<file path="src/rtl/uart_rx.sv">
// 8N1 UART receiver with mid-bit sampling; completed bytes are held in a single register,
// or in a FIFO_DEPTH-entry FIFO when UART_RX_FIFO_EN is defined.
module uart_rx #(
    parameter int CLKS_PER_BIT = 104,
    parameter int FIFO_DEPTH   = 4
) (
    input  logic       clk,
    input  logic       rst_n,
    input  logic       uart_rx_pin,
    output logic [7:0] rx_data,
    output logic       rx_valid,
    input  logic       rx_ready,
    output logic       frame_err,
    output logic       overrun
);
    localparam int TW = $clog2(CLKS_PER_BIT);
    localparam logic [TW-1:0] FULL_LOAD = TW'(CLKS_PER_BIT - 1);
    localparam logic [TW-1:0] HALF_LOAD = TW'(CLKS_PER_BIT / 2 - 1);

    localparam logic [1:0] S_IDLE  = 2'd0;
    localparam logic [1:0] S_START = 2'd1;
    localparam logic [1:0] S_DATA  = 2'd2;
    localparam logic [1:0] S_STOP  = 2'd3;

    if (CLKS_PER_BIT < 4 || FIFO_DEPTH < 2 || (FIFO_DEPTH & (FIFO_DEPTH - 1)) != 0) begin : g_bad_cfg
        $error("uart_rx: CLKS_PER_BIT must be >= 4 and FIFO_DEPTH a power of two >= 2");
    end

    // Reset asserts immediately but releases two clk edges after rst_n rises.
    logic [1:0] r_rst_sync;
    logic       w_rst_n;
    always_ff @(posedge clk or negedge rst_n) begin
        if (!rst_n) r_rst_sync <= 2'b00;
        else        r_rst_sync <= {r_rst_sync[0], 1'b1};
    end
    assign w_rst_n = r_rst_sync[1];

    logic [1:0]    r_sync;
    logic [1:0]    r_state;
    logic [TW-1:0] r_timer;
    logic [2:0]    r_index;
    logic [7:0]    r_shift;
    logic          r_frame_err;
    logic          w_line;
    logic          w_expire;
    logic          w_stop_smp;
    logic          w_push;

    assign w_line     = r_sync[1];
    assign w_expire   = (r_timer == '0);
    assign w_stop_smp = (r_state == S_STOP) && w_expire;
    assign w_push     = w_stop_smp && w_line;

    always_ff @(posedge clk or negedge w_rst_n) begin
        if (!w_rst_n) begin
            r_sync      <= 2'b11;
            r_state     <= S_IDLE;
            r_timer     <= '0;
            r_index     <= 3'd0;
            r_shift     <= 8'h00;
            r_frame_err <= 1'b0;
        end else begin
            r_sync      <= {r_sync[0], uart_rx_pin};
            r_frame_err <= w_stop_smp && !w_line;
            case (r_state)
                S_IDLE: begin
                    if (!w_line) begin
                        r_state <= S_START;
                        r_timer <= HALF_LOAD;
                    end
                end
                S_START: begin
                    if (!w_expire) begin
                        r_timer <= r_timer - 1'b1;
                    end else if (!w_line) begin
                        r_state <= S_DATA;
                        r_timer <= FULL_LOAD;
                        r_index <= 3'd0;
                    end else begin
                        r_state <= S_IDLE;
                    end
                end
                S_DATA: begin
                    if (!w_expire) begin
                        r_timer <= r_timer - 1'b1;
                    end else begin
                        r_shift[r_index] <= w_line;
                        r_timer          <= FULL_LOAD;
                        r_index          <= r_index + 3'd1;
                        if (r_index == 3'd7) r_state <= S_STOP;
                    end
                end
                default: begin
                    // Back to IDLE on the sample itself so a start bit right after stop is caught.
                    if (!w_expire) r_timer <= r_timer - 1'b1;
                    else           r_state <= S_IDLE;
                end
            endcase
        end
    end

    assign frame_err = r_frame_err;

    logic r_overrun;
    assign overrun = r_overrun;

`ifdef UART_RX_FIFO_EN
    localparam int AW = $clog2(FIFO_DEPTH);

    logic [7:0]  r_mem [FIFO_DEPTH];
    logic [AW-1:0] r_wr_ptr;
    logic [AW-1:0] r_rd_ptr;
    logic [AW:0]   r_count;
    logic          w_full;
    logic          w_pop;
    logic          w_wr;

    assign w_full = (r_count == (AW + 1)'(FIFO_DEPTH));
    assign w_pop  = (r_count != '0) && rx_ready;
    assign w_wr   = w_push && (!w_full || w_pop);

    always_ff @(posedge clk or negedge w_rst_n) begin
        if (!w_rst_n) begin
            for (int i = 0; i < FIFO_DEPTH; i++) r_mem[i] <= 8'h00;
            r_wr_ptr  <= '0;
            r_rd_ptr  <= '0;
            r_count   <= '0;
            r_overrun <= 1'b0;
        end else begin
            r_overrun <= w_push && !w_wr;
            if (w_wr) begin
                r_mem[r_wr_ptr] <= r_shift;
                r_wr_ptr        <= r_wr_ptr + 1'b1;
            end
            if (w_pop) r_rd_ptr <= r_rd_ptr + 1'b1;
            if (w_wr && !w_pop)      r_count <= r_count + 1'b1;
            else if (!w_wr && w_pop) r_count <= r_count - 1'b1;
        end
    end

    assign rx_data  = r_mem[r_rd_ptr];
    assign rx_valid = (r_count != '0);
`else
    logic [7:0] r_data;
    logic       r_valid;
    logic       w_pop;

    assign w_pop = r_valid && rx_ready;

    always_ff @(posedge clk or negedge w_rst_n) begin
        if (!w_rst_n) begin
            r_data    <= 8'h00;
            r_valid   <= 1'b0;
            r_overrun <= 1'b0;
        end else begin
            r_overrun <= w_push && r_valid && !w_pop;
            if (w_push && (!r_valid || w_pop)) begin
                r_data  <= r_shift;
                r_valid <= 1'b1;
            end else if (w_pop) begin
                r_valid <= 1'b0;
            end
        end
    end

    assign rx_data  = r_data;
    assign rx_valid = r_valid;
`endif
endmodule

</file>
<file path="config.mk">
export PLATFORM = asap7
export DESIGN_NAME = uart_rx
export DESIGN_NICKNAME = d
export VERILOG_FILES = /design/src/rtl/uart_rx.sv
export SDC_FILE = /design/constraint.sdc
export NUM_CORES = 1
export LEC_CHECK = 0
export ABC_CLOCK_PERIOD_IN_PS = 230
export BUFFER_PORTS_ARGS = -buffer_cell BUFx3_ASAP7_75t_R
export CAP_MARGIN = 5
export CORE_ASPECT_RATIO = 1.1
export CORE_MARGIN = 1.5
export CORE_UTILIZATION = 50
export CORNER = BC
export CTS_BUF_LIST = BUFx4_ASAP7_75t_R BUFx8_ASAP7_75t_R
export DETAILED_ROUTE_END_ITERATION = 8
export PLACE_DENSITY = 0.75
export SLEW_MARGIN = 40
export SYNTH_ARGS = -nofsm -noshare
export SYNTH_HDL_FRONTEND = slang
export SYNTH_SLANG_ARGS = --single-unit
export TNS_END_PERCENT = 50
</file>
<file path="constraint.sdc">
# times in ps, capacitances in fF
create_clock -name clk -period 230 [get_ports clk]
set_input_delay 34.5 -clock clk [delete_from_list [all_inputs] [get_ports clk]]
set_output_delay 34.5 -clock clk [all_outputs]
set_load 3 [all_outputs]
</file>
---- Word-level counts from Yosys, hierarchy flattened ----
Cells that the tools add are included.
word-level totals
  register bits ........................... 35
  input bits .............................. 4
cells by class
  add/subtract/negate cells ............... 2
  order comparisons ....................... 2
  eq/ne operators ......................... 11
  multiplexer cells ....................... 22
  reduce and logical (&&, ||, !) cells .... 21
operators with widths
  kind                                                        number
  2-to-1 mux 7 bit                                            5
  one-hot mux 7 bit (3 select lines)                          1
  2-to-1 mux 2 bit                                            6
  inequality test 2 bit, second input constant                5
  2-to-1 mux 3 bit                                            3
  bitwise mux 8 bit                                           1
  logical AND 1 bit                                           8
  zero test 7 bit                                             1
  subtractor 7 x 1 -> 7 bit, second input constant            1
  one-hot mux 2 bit (3 select lines)                          1
  one-hot mux 3 bit (2 select lines)                          1
  nonzero test 2 bit                                          3
  AND reduction 5 bit                                         1
  == test 2 bit, second input constant                        2
  less-than comparator 3 x 4 -> 1 bit, second input constant  1
  inequality test 4 x 1 -> 1 bit, second input constant       1
  AND reduction 4 bit                                         1
  adder 3 x 1 -> 3 bit, second input constant                 1
  demux 1 bit (select 3 bit)                                  1
  == test 3 bit, second input constant                        1
  >= comparator 3 x 1 -> 1 bit, second input constant         1
  zero test 1 bit                                             3
  2-to-1 mux 1 bit                                            3
  inequality test 3 bit, second input constant                1
  other kinds (5)                                             5

---- Logic depth before layout (Yosys ltp) ----
Gate-level depths: netlist of run 1.
  depth after elaboration ................. 5
  mapped depth ............................ 6

---- Worst setup path after synthesis of run 1 ----
Ideal clock, no wire load.
  kind .................................... register to register
  from .................................... register r_timer[0]
  to ...................................... register r_shift[2]
  data arrival time ....................... 163.2 ps
  required time ........................... 214.9 ps
  setup slack ............................. 51.7 ps
  stages on the path, launching flop included .. 6
  path buffers ............................ 1
  clock period less this slack ............ 178.3 ps
  path through ............................ DFFASRHQNx1 -> AND5x2 -> BUFx6f -> NAND2x1 -> OR5x1 -> AOI21x1
on the way
  word-level cells in the longest chain between the ends .. 2
RTL lines
  item                                  RTL line  RTL
  start: declaration                    40        logic [TW-1:0] r_timer;
  start signal: assignment              74        r_timer <= r_timer - 1'b1;
  start signal: assignment              85        r_timer <= r_timer - 1'b1;
  start signal: assignment              95        if (!w_expire) r_timer <= r_timer - 1'b1;
  zero test 7 bit                       50        assign w_expire = (r_timer == '0);
  AND reduction 2 bit (no source line)  n/a
  end signal: indexed assignment        87        r_shift[r_index] <= w_line;
  end: declaration                      42        logic [7:0] r_shift;
Every way passes these cells.
A chain may end at the register's enable or synchronous reset.

---- Worst setup path after layout of run 1 ----
  from .................................... register r_timer[0]
  to ...................................... register r_data[2], in the netlist rx_data[2]
on the way
  word-level cells in the longest chain between the ends .. 4
RTL lines
  item                    RTL line  RTL
  zero test 7 bit         50
  logical AND 1 bit       51        assign w_stop_smp = (r_state == S_STOP) && w_expire;
  logical AND 1 bit       52        assign w_push = w_stop_smp && w_line;
  logical AND 1 bit       157       if (w_push && (!r_valid || w_pop)) begin
  end signal: assignment  158       r_data <= r_shift;
  end: declaration        144       logic [7:0] r_data;
Every way passes these cells.

==> results of run 1 <==
[state kept, by name (all words and copies together), names as in the netlist]
signal / count
rx_valid: 1
r_sync: 2
r_rst_sync: 2
r_index: 3
frame_err: 1
r_shift: 8
r_state: 2
r_timer: 7
overrun: 1
rx_data: 8
[per-stage QoR]
stage	std cells	total power, mW	setup slack (ps)	util	area, um^2
5_1_grt	287	0.319	28.9	0.620	31.2
3_5_place_dp	276	0.157	35.0	0.600	30.2
2_1_floorplan	214	0.154	51.7	-	28.0
4_1_cts	287	0.310	33.0	0.620	31.2
6_report	287	0.309	30.9	0.620	31.2
3_3_place_gp	276	0.157	37.5	0.600	30.2
[routing by layer]
metal / GRT usage / wire length (um) / vias up
M1: - / - / 678
M5: 0.0148 / 8 / 0
M3: 0.108 / 219 / 77
M6: 0 / 0 / 0
M7: 0 / 0 / -
M4: 0.0179 / 25 / 13
M2: 0.105 / 160 / 938
[area by class of cell]
| cell class | instances | area (um^2) |
|---|---|---|
| multi-input cells | 108 | 11.1 |
| repair buffers | 21 | 1.79 |
| fillers | 255 | 19.1 |
| clock inverters | 2 | 0.131 |
| flip-flops and latches | 35 | 13.3 |
| clock buffers | 6 | 0.685 |
| inverters | 25 | 1.09 |
| tie cells | 36 | 1.57 |
| well taps | 54 | 1.57 |
[repair_timing]
| action | CTS | global route |
|---|---|---|
| endpoints found under the hold margin | 3 | 0 |
| setup endpoints to repair | 0 | 0 |
| hold buffers | 3 | 0 |
| setup buffers | 0 | 0 |
[kinds of logic (layout without fill, tap and decap cells)]
kind of cell,after synthesis,in the layout,share of synthesized area
and+or+nand+nor,69,69,0.259
DFF,35,35,0.501
buffers and inverters,35,54,0.0781
other,1,36,0.00165
AOI/OAI and AO/OA,39,39,0.161
[cell usage after synthesis (2+ instances only)]
master,number,area share
OR3x1_ASAP7_75t_R,4,0.013
BUFx2_ASAP7_75t_R,5,0.014
AO21x1_ASAP7_75t_R,9,0.030
NOR2x1_ASAP7_75t_R,6,0.020
BUFx6f_ASAP7_75t_R,3,0.017
OR2x2_ASAP7_75t_R,3,0.0099
OAI21x1_ASAP7_75t_R,2,0.0088
INVx1_ASAP7_75t_R,25,0.041
OR4x1_ASAP7_75t_R,4,0.015
OA21x2_ASAP7_75t_R,13,0.050
AND5x1_ASAP7_75t_R,2,0.0088
DFFASRHQNx1_ASAP7_75t_R,35,0.50
AND3x1_ASAP7_75t_R,9,0.030
BUFx3_ASAP7_75t_R,2,0.0066
AND5x2_ASAP7_75t_R,2,0.022
AND4x1_ASAP7_75t_R,7,0.027
AOI21x1_ASAP7_75t_R,10,0.044
OR5x1_ASAP7_75t_R,3,0.013
AO221x1_ASAP7_75t_R,2,0.011
NAND2x1_ASAP7_75t_R,19,0.063
AND2x2_ASAP7_75t_R,8,0.026
[placed cells by master (no fill, tap or decap)]
| cell type | n |
|---|---|
| NAND2x1_ASAP7_75t_R | 19 |
| AOI21x1_ASAP7_75t_R | 10 |
| OR3x1_ASAP7_75t_R | 4 |
| NOR3x1_ASAP7_75t_R | 1 |
| DFFASRHQNx1_ASAP7_75t_R | 35 |
| AND5x1_ASAP7_75t_R | 2 |
| OA211x2_ASAP7_75t_R | 1 |
| AND4x1_ASAP7_75t_R | 7 |
| AND2x2_ASAP7_75t_R | 8 |
| BUFx4_ASAP7_75t_R | 5 |
| BUFx8_ASAP7_75t_R | 1 |
| OA21x2_ASAP7_75t_R | 13 |
| INVx3_ASAP7_75t_R | 1 |
| BUFx3_ASAP7_75t_R | 18 |
| OR2x2_ASAP7_75t_R | 3 |
| AND4x2_ASAP7_75t_R | 1 |
| OAI21x1_ASAP7_75t_R | 2 |
| INVx1_ASAP7_75t_R | 25 |
| INVx2_ASAP7_75t_R | 1 |
| AO33x2_ASAP7_75t_R | 1 |
| AND3x1_ASAP7_75t_R | 9 |
| AO21x1_ASAP7_75t_R | 9 |
| OR5x1_ASAP7_75t_R | 3 |
| AO221x1_ASAP7_75t_R | 2 |
| AOI221x1_ASAP7_75t_R | 1 |
| TIEHIx1_ASAP7_75t_R | 36 |
| OR4x1_ASAP7_75t_R | 4 |
| AND5x2_ASAP7_75t_R | 2 |
| NOR2x1_ASAP7_75t_R | 6 |
| BUFx2_ASAP7_75t_R | 3 |
[worst max path at each step]
stage / end / slack (ps) / cells after the start
final: rx_data[2]$_DFFE_PN0P_ / 31 / 3
after global routing: rx_data[2]$_DFFE_PN0P_ / 29 / 3
after CTS: rx_data[2]$_DFFE_PN0P_ / 33 / 3
after detailed placement: rx_data[3]$_DFFE_PN0P_ / 35 / 3
after global placement: rx_data[1]$_DFFE_PN0P_ / 37 / 3
after floorplan: r_shift[2]$_DFFE_PN0P_ / 52 / 5
[power breakdown]
| part | switching [mW] | leakage [nW] | internal (mW) |
|---|---|---|---|
| Sequential | 0.000514 | 3.66 | 0.137 |
| Combinational | 0.0132 | 10.9 | 0.00394 |
| Clock | 0.0788 | 0.614 | 0.0752 |
| Total | 0.0924 | 15.2 | 0.216 |
==> impl_results.rst, run 1 <==
.. list-table::
   :header-rows: 1

   * - Metric
     - Value
   * - Outcome
     - completed
   * - Number of flip-flops and latches in the synthesized netlist
     - 35
   * - Pin count of the biggest net entering global routing
     - 22
   * - Final-report max-slew violation count
     - 0
   * - Worst reg2reg path startpoint
     - r_timer[0]$_DFFE_PN0P_
   * - Number of standard-cell rows in the floorplan
     - 27
   * - Worst hold slack
     - 2.13 ps
   * - Worst reg2reg path endpoint
     - rx_data[2]$_DFFE_PN0P_
   * - Hold/Removal Path Class
     - input pin to flip-flop
   * - Warnings from Yosys
     - 1
   * - Share of cells above drive strength 1
     - 0.249
   * - Most common flop cell mapped by yosys
     - DFFASRHQNx1_ASAP7_75t_R
   * - DRC violations left
     - 0
   * - Final period utilization
     - 0.866
   * - Congestion Overflow GR
     - 0
   * - Sink count of the clock tree
     - 35
   * - VDD IR max
     - 0.00296 V
   * - Highest attainable clock frequency
     - 5.02 GHz
   * - Total number of vias
     - 1706
   * - Die Wd
     - 9.94 um
   * - Max-Cap Viols
     - 0
   * - Count of boundary I/O pins
     - 15
   * - Series of cell instances along the critical path
     - AND5x2 > AND5x2 > OA21x2
   * - Final setup fails
     - 0
   * - Number of gates given a new drive strength after cts
     - 0
   * - Most repeated library cell on the critical path
     - AND5x2_ASAP7_75t_R
   * - Highest fanout seen on the critical path
     - 16
   * - Number of buffers created by CTS
     - 5
   * - CP max stage cell
     - DFFASRHQNx1_ASAP7_75t_R
   * - Mean post-synth cell area
     - 0.148 um^2
   * - Initial detailed-routing violation count
     - 61
   * - Maximum buffer depth of the clock tree
     - 2
   * - Final Wtd Congestion
     - roughly 0.49
   * - H-tree depth
     - 2
   * - Antenna diodes
     - 0
   * - Endpoint type of the worst setup path
     - flip-flop
   * - Starting density of the core
     - 0.526
   * - Fin crit period
     - ~200 ps
   * - Leakage power figure
     - ~15 nW
   * - CTS tree
     - done
   * - Global-route wire length before repair
     - 702 um
   * - Buffer and inverter count on the worst path
     - 0
   * - Number of distinct library cells after synthesis
     - 27
   * - Endpoints failing hold
     - 0
   * - Number of routed nets with antenna violations
     - 0
   * - 1st-pass router iterations
     - 2
   * - Standard cell core area
     - 50.4 um^2
   * - Depth of the most critical reg-to-reg path
     - 3
   * - Longest individual stage delay on the worst path
     - 57 ps
   * - Max-Slew Margin vs Limit
     - 0.737
   * - Clock Tree Root
     - BUFx4_ASAP7_75t_R
   * - Post-synthesis async set-or-reset flop share
     - 1.00
   * - Sequential element share of the synthesized area
     - 0.501
   * - Total track usage
     - 0.0507
   * - Hold_sp
     - uart_rx_pin
   * - Critical Path AT
     - 227 ps
   * - Gate Count Post-Synth
     - ~180
   * - Flop-to-flop setup slack
     - 31 ps
   * - Category of cells accounting for the largest share of critical-path delay
     - simple AND/OR/NAND/NOR gates
   * - Clock-pin slew on the worst setup and hold paths
     - 16 ps
   * - Startpoint kind of the worst setup timing path
     - flip-flop
   * - Cell area after technology mapping
     - 26.5 um^2
   * - HPWL reported at the end of detailed placement
     - 315 um
   * - Post-Route WL
     - 413 um
   * - Net total in the final layout
     - 236
   * - Synthesis-to-layout area growth
     - 17.9%
   * - Clock latency of the later-clocked register in the worst-skew pair
     - approximately 40 ps
   * - Floorplan die area
     - around 110 um^2
   * - Setup TNS
     - 0 ps
   * - Timing startpoint of the critical path
     - r_timer[0]$_DFFE_PN0P_
   * - Final clock skew
     - 2.81 ps
   * - Vias per Instance
     - 5.94
   * - Number of global-route vias before repair
     - 1594
   * - Wire length per cell
     - 1.44 um
   * - Critical Setup Path Class
     - flip-flop to flip-flop
   * - Worst-margin pin slew
     - 84.3 ps
   * - Worst hold path endpoint
     - r_sync[0]$_DFF_PN1_
   * - Die height
     - 10.6 um
   * - Unrepaired setup endpoints after global routing
     - no
   * - Required time reported for the critical path endpoint
     - 258 ps
   * - Count of cells along the worst hold path
     - 2
   * - Ratio of total power to cell area
     - 9880 mW/mm^2
   * - IO buf count
     - 14
(Power assumes the default switching activity.)
==> run 2: changes to the inputs <==
Settings changed: CORE_MARGIN 1.5 to unset, REMOVE_ABC_BUFFERS set to 1.
==> impl_results.rst, run 2 (synthesis gave the netlist of run 1 again) <==
.. list-table::
   :header-rows: 1

   * - Metric
     - Value
   * - Outcome
     - completed (unchanged)
   * - Initial detailed-routing violation count
     - 34 (was 61)
   * - Highest fanout seen on the critical path
     - 16 (unchanged)
   * - H-tree depth
     - 2 (unchanged)
   * - Timing startpoint of the critical path
     - r_timer[0]$_DFFE_PN0P_ (unchanged)
   * - IO buf count
     - 14 (unchanged)
   * - Sink count of the clock tree
     - 35 (unchanged)
   * - Starting density of the core
     - 0.526 (unchanged)
   * - Hold/Removal Path Class
     - input pin to asynchronous set/reset pin (was input pin to flip-flop)
   * - Sum of M3 wire segment lengths after detailed routing
     - 236 um (was 219 um)
   * - Final setup fails
     - 0 (unchanged)
   * - Final Wtd Congestion
     - 0.487 (was 0.495)
   * - Series of cell instances along the critical path
     - AND5x2 > AND5x2 > OA21x2 (unchanged)
   * - Post-Route WL
     - 426 um (was 413 um)
   * - Most repeated library cell on the critical path
     - AND5x2_ASAP7_75t_R (unchanged)
   * - VDD IR max
     - 0.00305 V (was 0.00296 V)
   * - Max-Cap Viols
     - 0 (unchanged)
   * - Commonest non-fill, non-tap cell in the layout
     - TIEHIx1_ASAP7_75t_R (unchanged)
   * - Max-Slew Margin vs Limit
     - 0.683 (was 0.737)
   * - Startpoint kind of the worst setup timing path
     - flip-flop (unchanged)
   * - Worst hold slack
     - 3.75 ps (was 2.13 ps)
   * - Number of gates given a new drive strength after cts
     - 0 (unchanged)
   * - Total number of vias
     - 1771 (was 1706)
   * - Worst-margin pin slew
     - 102 ps (was 84.3 ps)
   * - Pin count of the biggest net entering global routing
     - 19 (was 22)
   * - Floorplan die area
     - 86.2 um^2 (was 106 um^2)
   * - Critical Setup Path Class
     - flip-flop to flip-flop (unchanged)
   * - Final clock skew
     - 3.04 ps (was 2.81 ps)
   * - Clock-pin slew on the worst setup and hold paths
     - 18 ps (was 16 ps)
   * - Required time reported for the critical path endpoint
     - 258 ps (about the same)
   * - Synthesis-to-layout area growth
     - 18.7% (was 17.9%)
   * - Number of global-route vias before repair
     - 1627 (was 1594)
   * - Commonest cells after routing, fill and taps aside
     - 36 x TIEHIx1_ASAP7_75t_R, 35 x DFFASRHQNx1_ASAP7_75t_R, 25 x INVx1_ASAP7_75t_R, 19 x NAND2x1_ASAP7_75t_R, 19 x BUFx3_ASAP7_75t_R (was 36 x TIEHIx1_ASAP7_75t_R, 35 x DFFASRHQNx1_ASAP7_75t_R, 25 x INVx1_ASAP7_75t_R, 19 x NAND2x1_ASAP7_75t_R, 18 x BUFx3_ASAP7_75t_R)
   * - Longest individual stage delay on the worst path
     - 58 ps (was 57 ps)
   * - Worst reg2reg path startpoint
     - r_timer[0]$_DFFE_PN0P_ (unchanged)
   * - Depth of the most critical reg-to-reg path
     - 3 (unchanged)
   * - Die height
     - 9.64 um (was 10.6 um)
   * - Maximum buffer depth of the clock tree
     - 2 (unchanged)
   * - Die Wd
     - 8.94 um (was 9.94 um)
   * - M4 wire len
     - 30 um (was 25 um)
   * - DRC violations left
     - 0 (unchanged)
   * - Critical Path AT
     - 231 ps (was 227 ps)
   * - Number of buffers created by CTS
     - 5 (unchanged)
   * - Final period utilization
     - 0.883 (was 0.866)
   * - HPWL reported at the end of detailed placement
     - 313 um (was 315 um)
   * - Share of cells above drive strength 1
     - 0.255 (was 0.249)
   * - Number of standard-cell rows in the floorplan
     - 27 (unchanged)
   * - M2 routed wirelength after detailed routing
     - 147 um (was 160 um)
   * - Clock latency of the later-clocked register in the worst-skew pair
     - 42 ps (was 41 ps)
   * - Count of boundary I/O pins
     - 15 (unchanged)
   * - Vias per Instance
     - 6.13 (was 5.94)
   * - CP max stage cell
     - DFFASRHQNx1_ASAP7_75t_R (unchanged)
   * - Unrepaired setup endpoints after global routing
     - no (unchanged)
   * - Antenna diodes
     - 0 (unchanged)
   * - Worst reg2reg path endpoint
     - rx_data[1]$_DFFE_PN0P_ (was rx_data[2]$_DFFE_PN0P_)
   * - Final-report max-slew violation count
     - 0 (unchanged)
   * - Total track usage
     - 0.0657 (was 0.0507)
   * - 1st-pass router iterations
     - 2 (unchanged)
   * - Number of routed nets with antenna violations
     - 0 (unchanged)
   * - Standard cell core area
     - 50.4 um^2 (unchanged)
   * - Setup TNS
     - 0 ps (unchanged)
   * - Ratio of total power to cell area
     - 10100 mW/mm^2 (was 9880 mW/mm^2)
   * - Clock Tree Root
     - BUFx4_ASAP7_75t_R (unchanged)
   * - Endpoint type of the worst setup path
     - flip-flop (unchanged)
   * - Leakage power figure
     - 15.4 nW (was 15.2 nW)
   * - Congestion Overflow GR
     - 0 (unchanged)
   * - Net total in the final layout
     - 238 (was 236)
   * - Fin crit period
     - 203 ps (was 199 ps)
   * - Highest attainable clock frequency
     - 4.93 GHz (was 5.02 GHz)
   * - CTS tree
     - done (unchanged)
   * - Flop-to-flop setup slack
     - 27 ps (was 31 ps)
   * - Global-route wire length before repair
     - 710 um (was 702 um)
   * - Wire length per cell
     - 1.47 um (was 1.44 um)
   * - Endpoints failing hold
     - 0 (unchanged)
## run 2: changes by cell type in the layout (fill, tap and decap cells not counted), sizes merged
cell,delta
BUF,+2
## run 2: worst max path at each step
stage                        endpoint  slack [ps]  depth (start not counted)
2_1_floorplan  rx_data[0]$_DFFE_PN0P_          44                          3
3_3_place_gp   rx_data[1]$_DFFE_PN0P_          36                          3
3_5_place_dp   rx_data[3]$_DFFE_PN0P_          32                          3
4_1_cts        rx_data[3]$_DFFE_PN0P_          29                          3
5_1_grt        rx_data[1]$_DFFE_PN0P_          24                          3
6_report       rx_data[1]$_DFFE_PN0P_          27                          3
## run 2: layout make-up
class                   instances  area [um^2]
clock buffers                   6        0.685
clock inverters                 2        0.190
fillers                       288         18.9
inverters                      25         1.09
multi-input cells             108         11.1
flip-flops and latches         35         13.3
well taps                      54         1.57
tie cells                      36         1.57
repair buffers                 23         1.95
## run 2: timing repair
item | in CTS | in global routing
hold endpoints to repair | 3 | 1
hold buffers | 3 | 1
setup buffers | 0 | 0
## run 2: metal layers
metal | share of wire | up-vias | track usage
M7 | 0 | - | 0
M6 | 0 | 0 | 0
M5 | 0.026 | 0 | 0.0205
M4 | 0.070 | 14 | 0.0219
M3 | 0.55 | 68 | 0.143
M2 | 0.35 | 1007 | 0.134
M1 | - | 682 | -
## run 2: where the power goes
group	total, mW	leakage, nW	internal [mW]	switching (mW)
clock network	0.162	0.680	0.0778	0.0845
logic	0.0175	11.1	0.00422	0.0133
registers	0.137	3.66	0.137	0.000470
total	0.317	15.4	0.219	0.0983
## run 2: metrics by stage
| stage | util | setup WS (ps) | power, mW | instances | instance area, um^2 |
|---|---|---|---|---|---|
| 2_1_floorplan | - | 44.4 | 0.153 | 204 | 27.1 |
| 3_3_place_gp | 0.601 | 36.4 | 0.157 | 277 | 30.3 |
| 3_5_place_dp | 0.601 | 31.5 | 0.157 | 277 | 30.3 |
| 4_1_cts | 0.623 | 28.7 | 0.318 | 288 | 31.4 |
| 5_1_grt | 0.624 | 23.8 | 0.327 | 289 | 31.5 |
| 6_report | 0.624 | 27.0 | 0.317 | 289 | 31.5 |
## run 2: critical path, delay by kind of cell (launching register included)
kind             cells  cell delay [ps]
flip-flops           1               58
AO/OA/AOI/OAI        1               24
AND/OR/NAND/NOR      2              101
==> run 3: changes to the inputs <==
Settings changed: MAX_ROUTING_LAYER set to M5, PLACE_DENSITY 0.75 to 0.68.
==> impl_results.rst, run 3 (synthesis gave the netlist of run 1 again) <==
.. list-table::
   :header-rows: 1

   * - Metric
     - Value
   * - Placed cells
     - 276 (was 277)
   * - Worst hold slack
     - 2.27 ps (was 3.75 ps)
   * - Number of buffers created by CTS
     - 5 (unchanged)
   * - Number of routed nets with antenna violations
     - 0 (unchanged)
   * - Internal power
     - 206 uW (was 219 uW)
   * - Worst-margin pin slew
     - 108 ps (was 102 ps)
   * - Initial detailed-routing violation count
     - 32 (was 34)
   * - HPWL reported at the end of detailed placement
     - 310 um (was 313 um)
   * - IO buf count
     - 14 (unchanged)
   * - Commonest non-fill, non-tap cell in the layout
     - TIEHIx1_ASAP7_75t_R (unchanged)
   * - Sum of M3 wire segment lengths after detailed routing
     - 224 um (was 236 um)
   * - Die Wd
     - 8.94 um (unchanged)
   * - Final period utilization
     - 0.875 (was 0.883)
   * - Required time reported for the critical path endpoint
     - 258 ps (about the same)
   * - DRC violations left
     - 0 (unchanged)
   * - Total area of sequential cells
     - 13.3 um^2 (unchanged)
   * - Sw Pwr
     - 88.6 uW (was 98.3 uW)
   * - Clock-pin slew on the worst setup and hold paths
     - 16 ps (was 18 ps)
   * - Highest fanout seen on the critical path
     - 16 (unchanged)
   * - Floorplan die area
     - 86.2 um^2 (unchanged)
   * - M2 routed wirelength after detailed routing
     - 164 um (was 147 um)
   * - Post-Route WL
     - 422 um (was 426 um)
   * - Fin crit period
     - 201 ps (was 203 ps)
   * - VDD IR max
     - 0.00242 V (was 0.00305 V)
   * - Endpoint type of the worst setup path
     - flip-flop (unchanged)
   * - Number of fill cells in the layout
     - 286 (was 288)
   * - Number of cells in the finished layout apart from fillers
     - 286 (was 289)
   * - Clock Tree Root
     - BUFx4_ASAP7_75t_R (unchanged)
   * - Clock latency of the later-clocked register in the worst-skew pair
     - 41 ps (was 42 ps)
   * - Final-report max-slew violation count
     - 0 (unchanged)
   * - Hold/Removal Path Class
     - input pin to flip-flop (was input pin to asynchronous set/reset pin)
   * - Highest attainable clock frequency
     - 4.97 GHz (was 4.93 GHz)
   * - Number of standard-cell rows in the floorplan
     - 27 (unchanged)
   * - Leakage power figure
     - 15.0 nW (was 15.4 nW)
   * - Antenna diodes
     - 0 (unchanged)
   * - CTS tree
     - done (unchanged)
   * - Total track usage
     - 0.0866 (was 0.0657)
   * - Share of cells above drive strength 1
     - 0.246 (was 0.255)
   * - Final clock skew
     - 2.31 ps (was 3.04 ps)
   * - Standard cell core area
     - 50.4 um^2 (unchanged)
   * - Max-Cap Viols
     - 0 (unchanged)
   * - Portion of total power attributed to the clock network
     - 0.474 (was 0.512)
   * - Net total in the final layout
     - 236 (was 238)
   * - Number of global-route vias before repair
     - 1646 (was 1627)
   * - Total number of vias
     - 1752 (was 1771)
   * - Congestion Overflow GR
     - 0 (unchanged)
   * - Starting density of the core
     - 0.526 (unchanged)
   * - Commonest cells after routing, fill and taps aside
     - 36 x TIEHIx1_ASAP7_75t_R, 35 x DFFASRHQNx1_ASAP7_75t_R, 25 x INVx1_ASAP7_75t_R, 19 x NAND2x1_ASAP7_75t_R, 18 x BUFx3_ASAP7_75t_R (was 36 x TIEHIx1_ASAP7_75t_R, 35 x DFFASRHQNx1_ASAP7_75t_R, 25 x INVx1_ASAP7_75t_R, 19 x NAND2x1_ASAP7_75t_R, 19 x BUFx3_ASAP7_75t_R)
   * - Synthesis-to-layout area growth
     - 17.4% (was 18.7%)
   * - Maximum buffer depth of the clock tree
     - 2 (unchanged)
   * - 1st-pass router iterations
     - 4 (was 2)
   * - Endpoints failing hold
     - 0 (unchanged)
   * - Sw frac
     - 0.301 (was 0.310)
   * - Flop-to-flop setup slack
     - 29 ps (was 27 ps)
   * - Critical Setup Path Class
     - flip-flop to flip-flop (unchanged)
   * - Pin count of the biggest net entering global routing
     - 18 (was 19)
   * - Max-Slew Margin vs Limit
     - 0.663 (was 0.683)
   * - Count of boundary I/O pins
     - 15 (unchanged)
   * - Vias per Instance
     - 6.13 (about the same)
   * - Outcome
     - completed (unchanged)
   * - Buffers inserted during post-CTS setup optimization
     - 0 (unchanged)
   * - Die height
     - 9.64 um (unchanged)
   * - Final Wtd Congestion
     - 0.531 (was 0.487)
   * - Part of the power in combinational logic
     - 0.056 (was 0.055)
   * - Ratio of total power to cell area
     - 9460 mW/mm^2 (was 10100 mW/mm^2)
   * - Multi-input gate area
     - 11.1 um^2 (unchanged)
   * - Number of gates given a new drive strength after cts
     - 0 (unchanged)
   * - H-tree depth
     - 2 (unchanged)
   * - Sink count of the clock tree
     - 35 (unchanged)
   * - Final setup fails
     - 0 (unchanged)
   * - Setup TNS
     - 0 ps (unchanged)
   * - Wire length per cell
     - 1.48 um (was 1.47 um)
   * - Global-route wire length before repair
     - 729 um (was 710 um)
   * - M4 wire len
     - 21 um (was 30 um)
   * - Sequential group share of total power
     - 0.470 (was 0.433)
   * - Unrepaired setup endpoints after global routing
     - no (unchanged)
   * - Startpoint kind of the worst setup timing path
     - flip-flop (unchanged)
   * - CTS Hold Buffers Added
     - 3 (unchanged)
   * - Critical Path AT
     - 229 ps (was 231 ps)
-- run 3: path summary, 6_finish.rpt --
path,startpoint,end,cells past startpoint
max,r_timer[0]$_DFFE_PN0P_,rx_data[1]$_DFFE_PN0P_,3
min,uart_rx_pin,r_sync[0]$_DFF_PN1_,2
max reg2reg,r_timer[0]$_DFFE_PN0P_,rx_data[1]$_DFFE_PN0P_,3
max in group asynchronous,r_rst_sync[1]$_DFF_PN0_,r_shift[0]$_DFFE_PN0P_,2
min reg2reg,r_sync[0]$_DFF_PN1_,r_sync[1]$_DFF_PN1_,1
min in group asynchronous,rst_n,r_rst_sync[1]$_DFF_PN0_,3
-- run 3: layout make-up --
class | count | share of cell area
clock buffers | 6 | 0.0197
well taps | 54 | 0.0506
flip-flops and latches | 35 | 0.426
clock inverters | 1 | 0.00234
repair buffers | 21 | 0.0576
tie cells | 36 | 0.0506
inverters | 25 | 0.0351
multi-input cells | 108 | 0.358
-- run 3: per-layer routing --
layer / global-route usage / part of all wire / vias up
M7: - / 0 / -
M2: 0.138 / 0.39 / 1000
M5: 0.0221 / 0.024 / 0
M4: 0.0224 / 0.050 / 10
M6: - / 0 / 0
M3: 0.141 / 0.53 / 65
M1: - / - / 677
-- run 3: power by group through the flow --
stage          Sequential [mW]  Clock (mW)  Combinational, mW
2_1_floorplan            0.143           0             0.0107
3_3_place_gp             0.142           0             0.0151
3_5_place_dp             0.142           0             0.0152
4_1_cts                  0.138       0.142             0.0164
5_1_grt                  0.138       0.149             0.0176
6_report                 0.138       0.139             0.0165
-- run 3: metrics by stage --
step	setup WS (ps)	power, mW	utilization	cell area (um^2)
floorplan	44.4	0.153	-	27.1
global placement	36.3	0.157	0.600	30.2
detailed placement	33.6	0.157	0.600	30.2
CTS	31.5	0.297	0.617	31.1
global route	26.1	0.305	0.617	31.1
finish	28.7	0.294	0.617	31.1
-- run 3: critical path, stage by stage (launching register included) --
cell,delay (ps)
DFFASRHQNx1_ASAP7_75t_R,58
AND5x2_ASAP7_75t_R,48
AND5x2_ASAP7_75t_R,53
OA21x2_ASAP7_75t_R,24
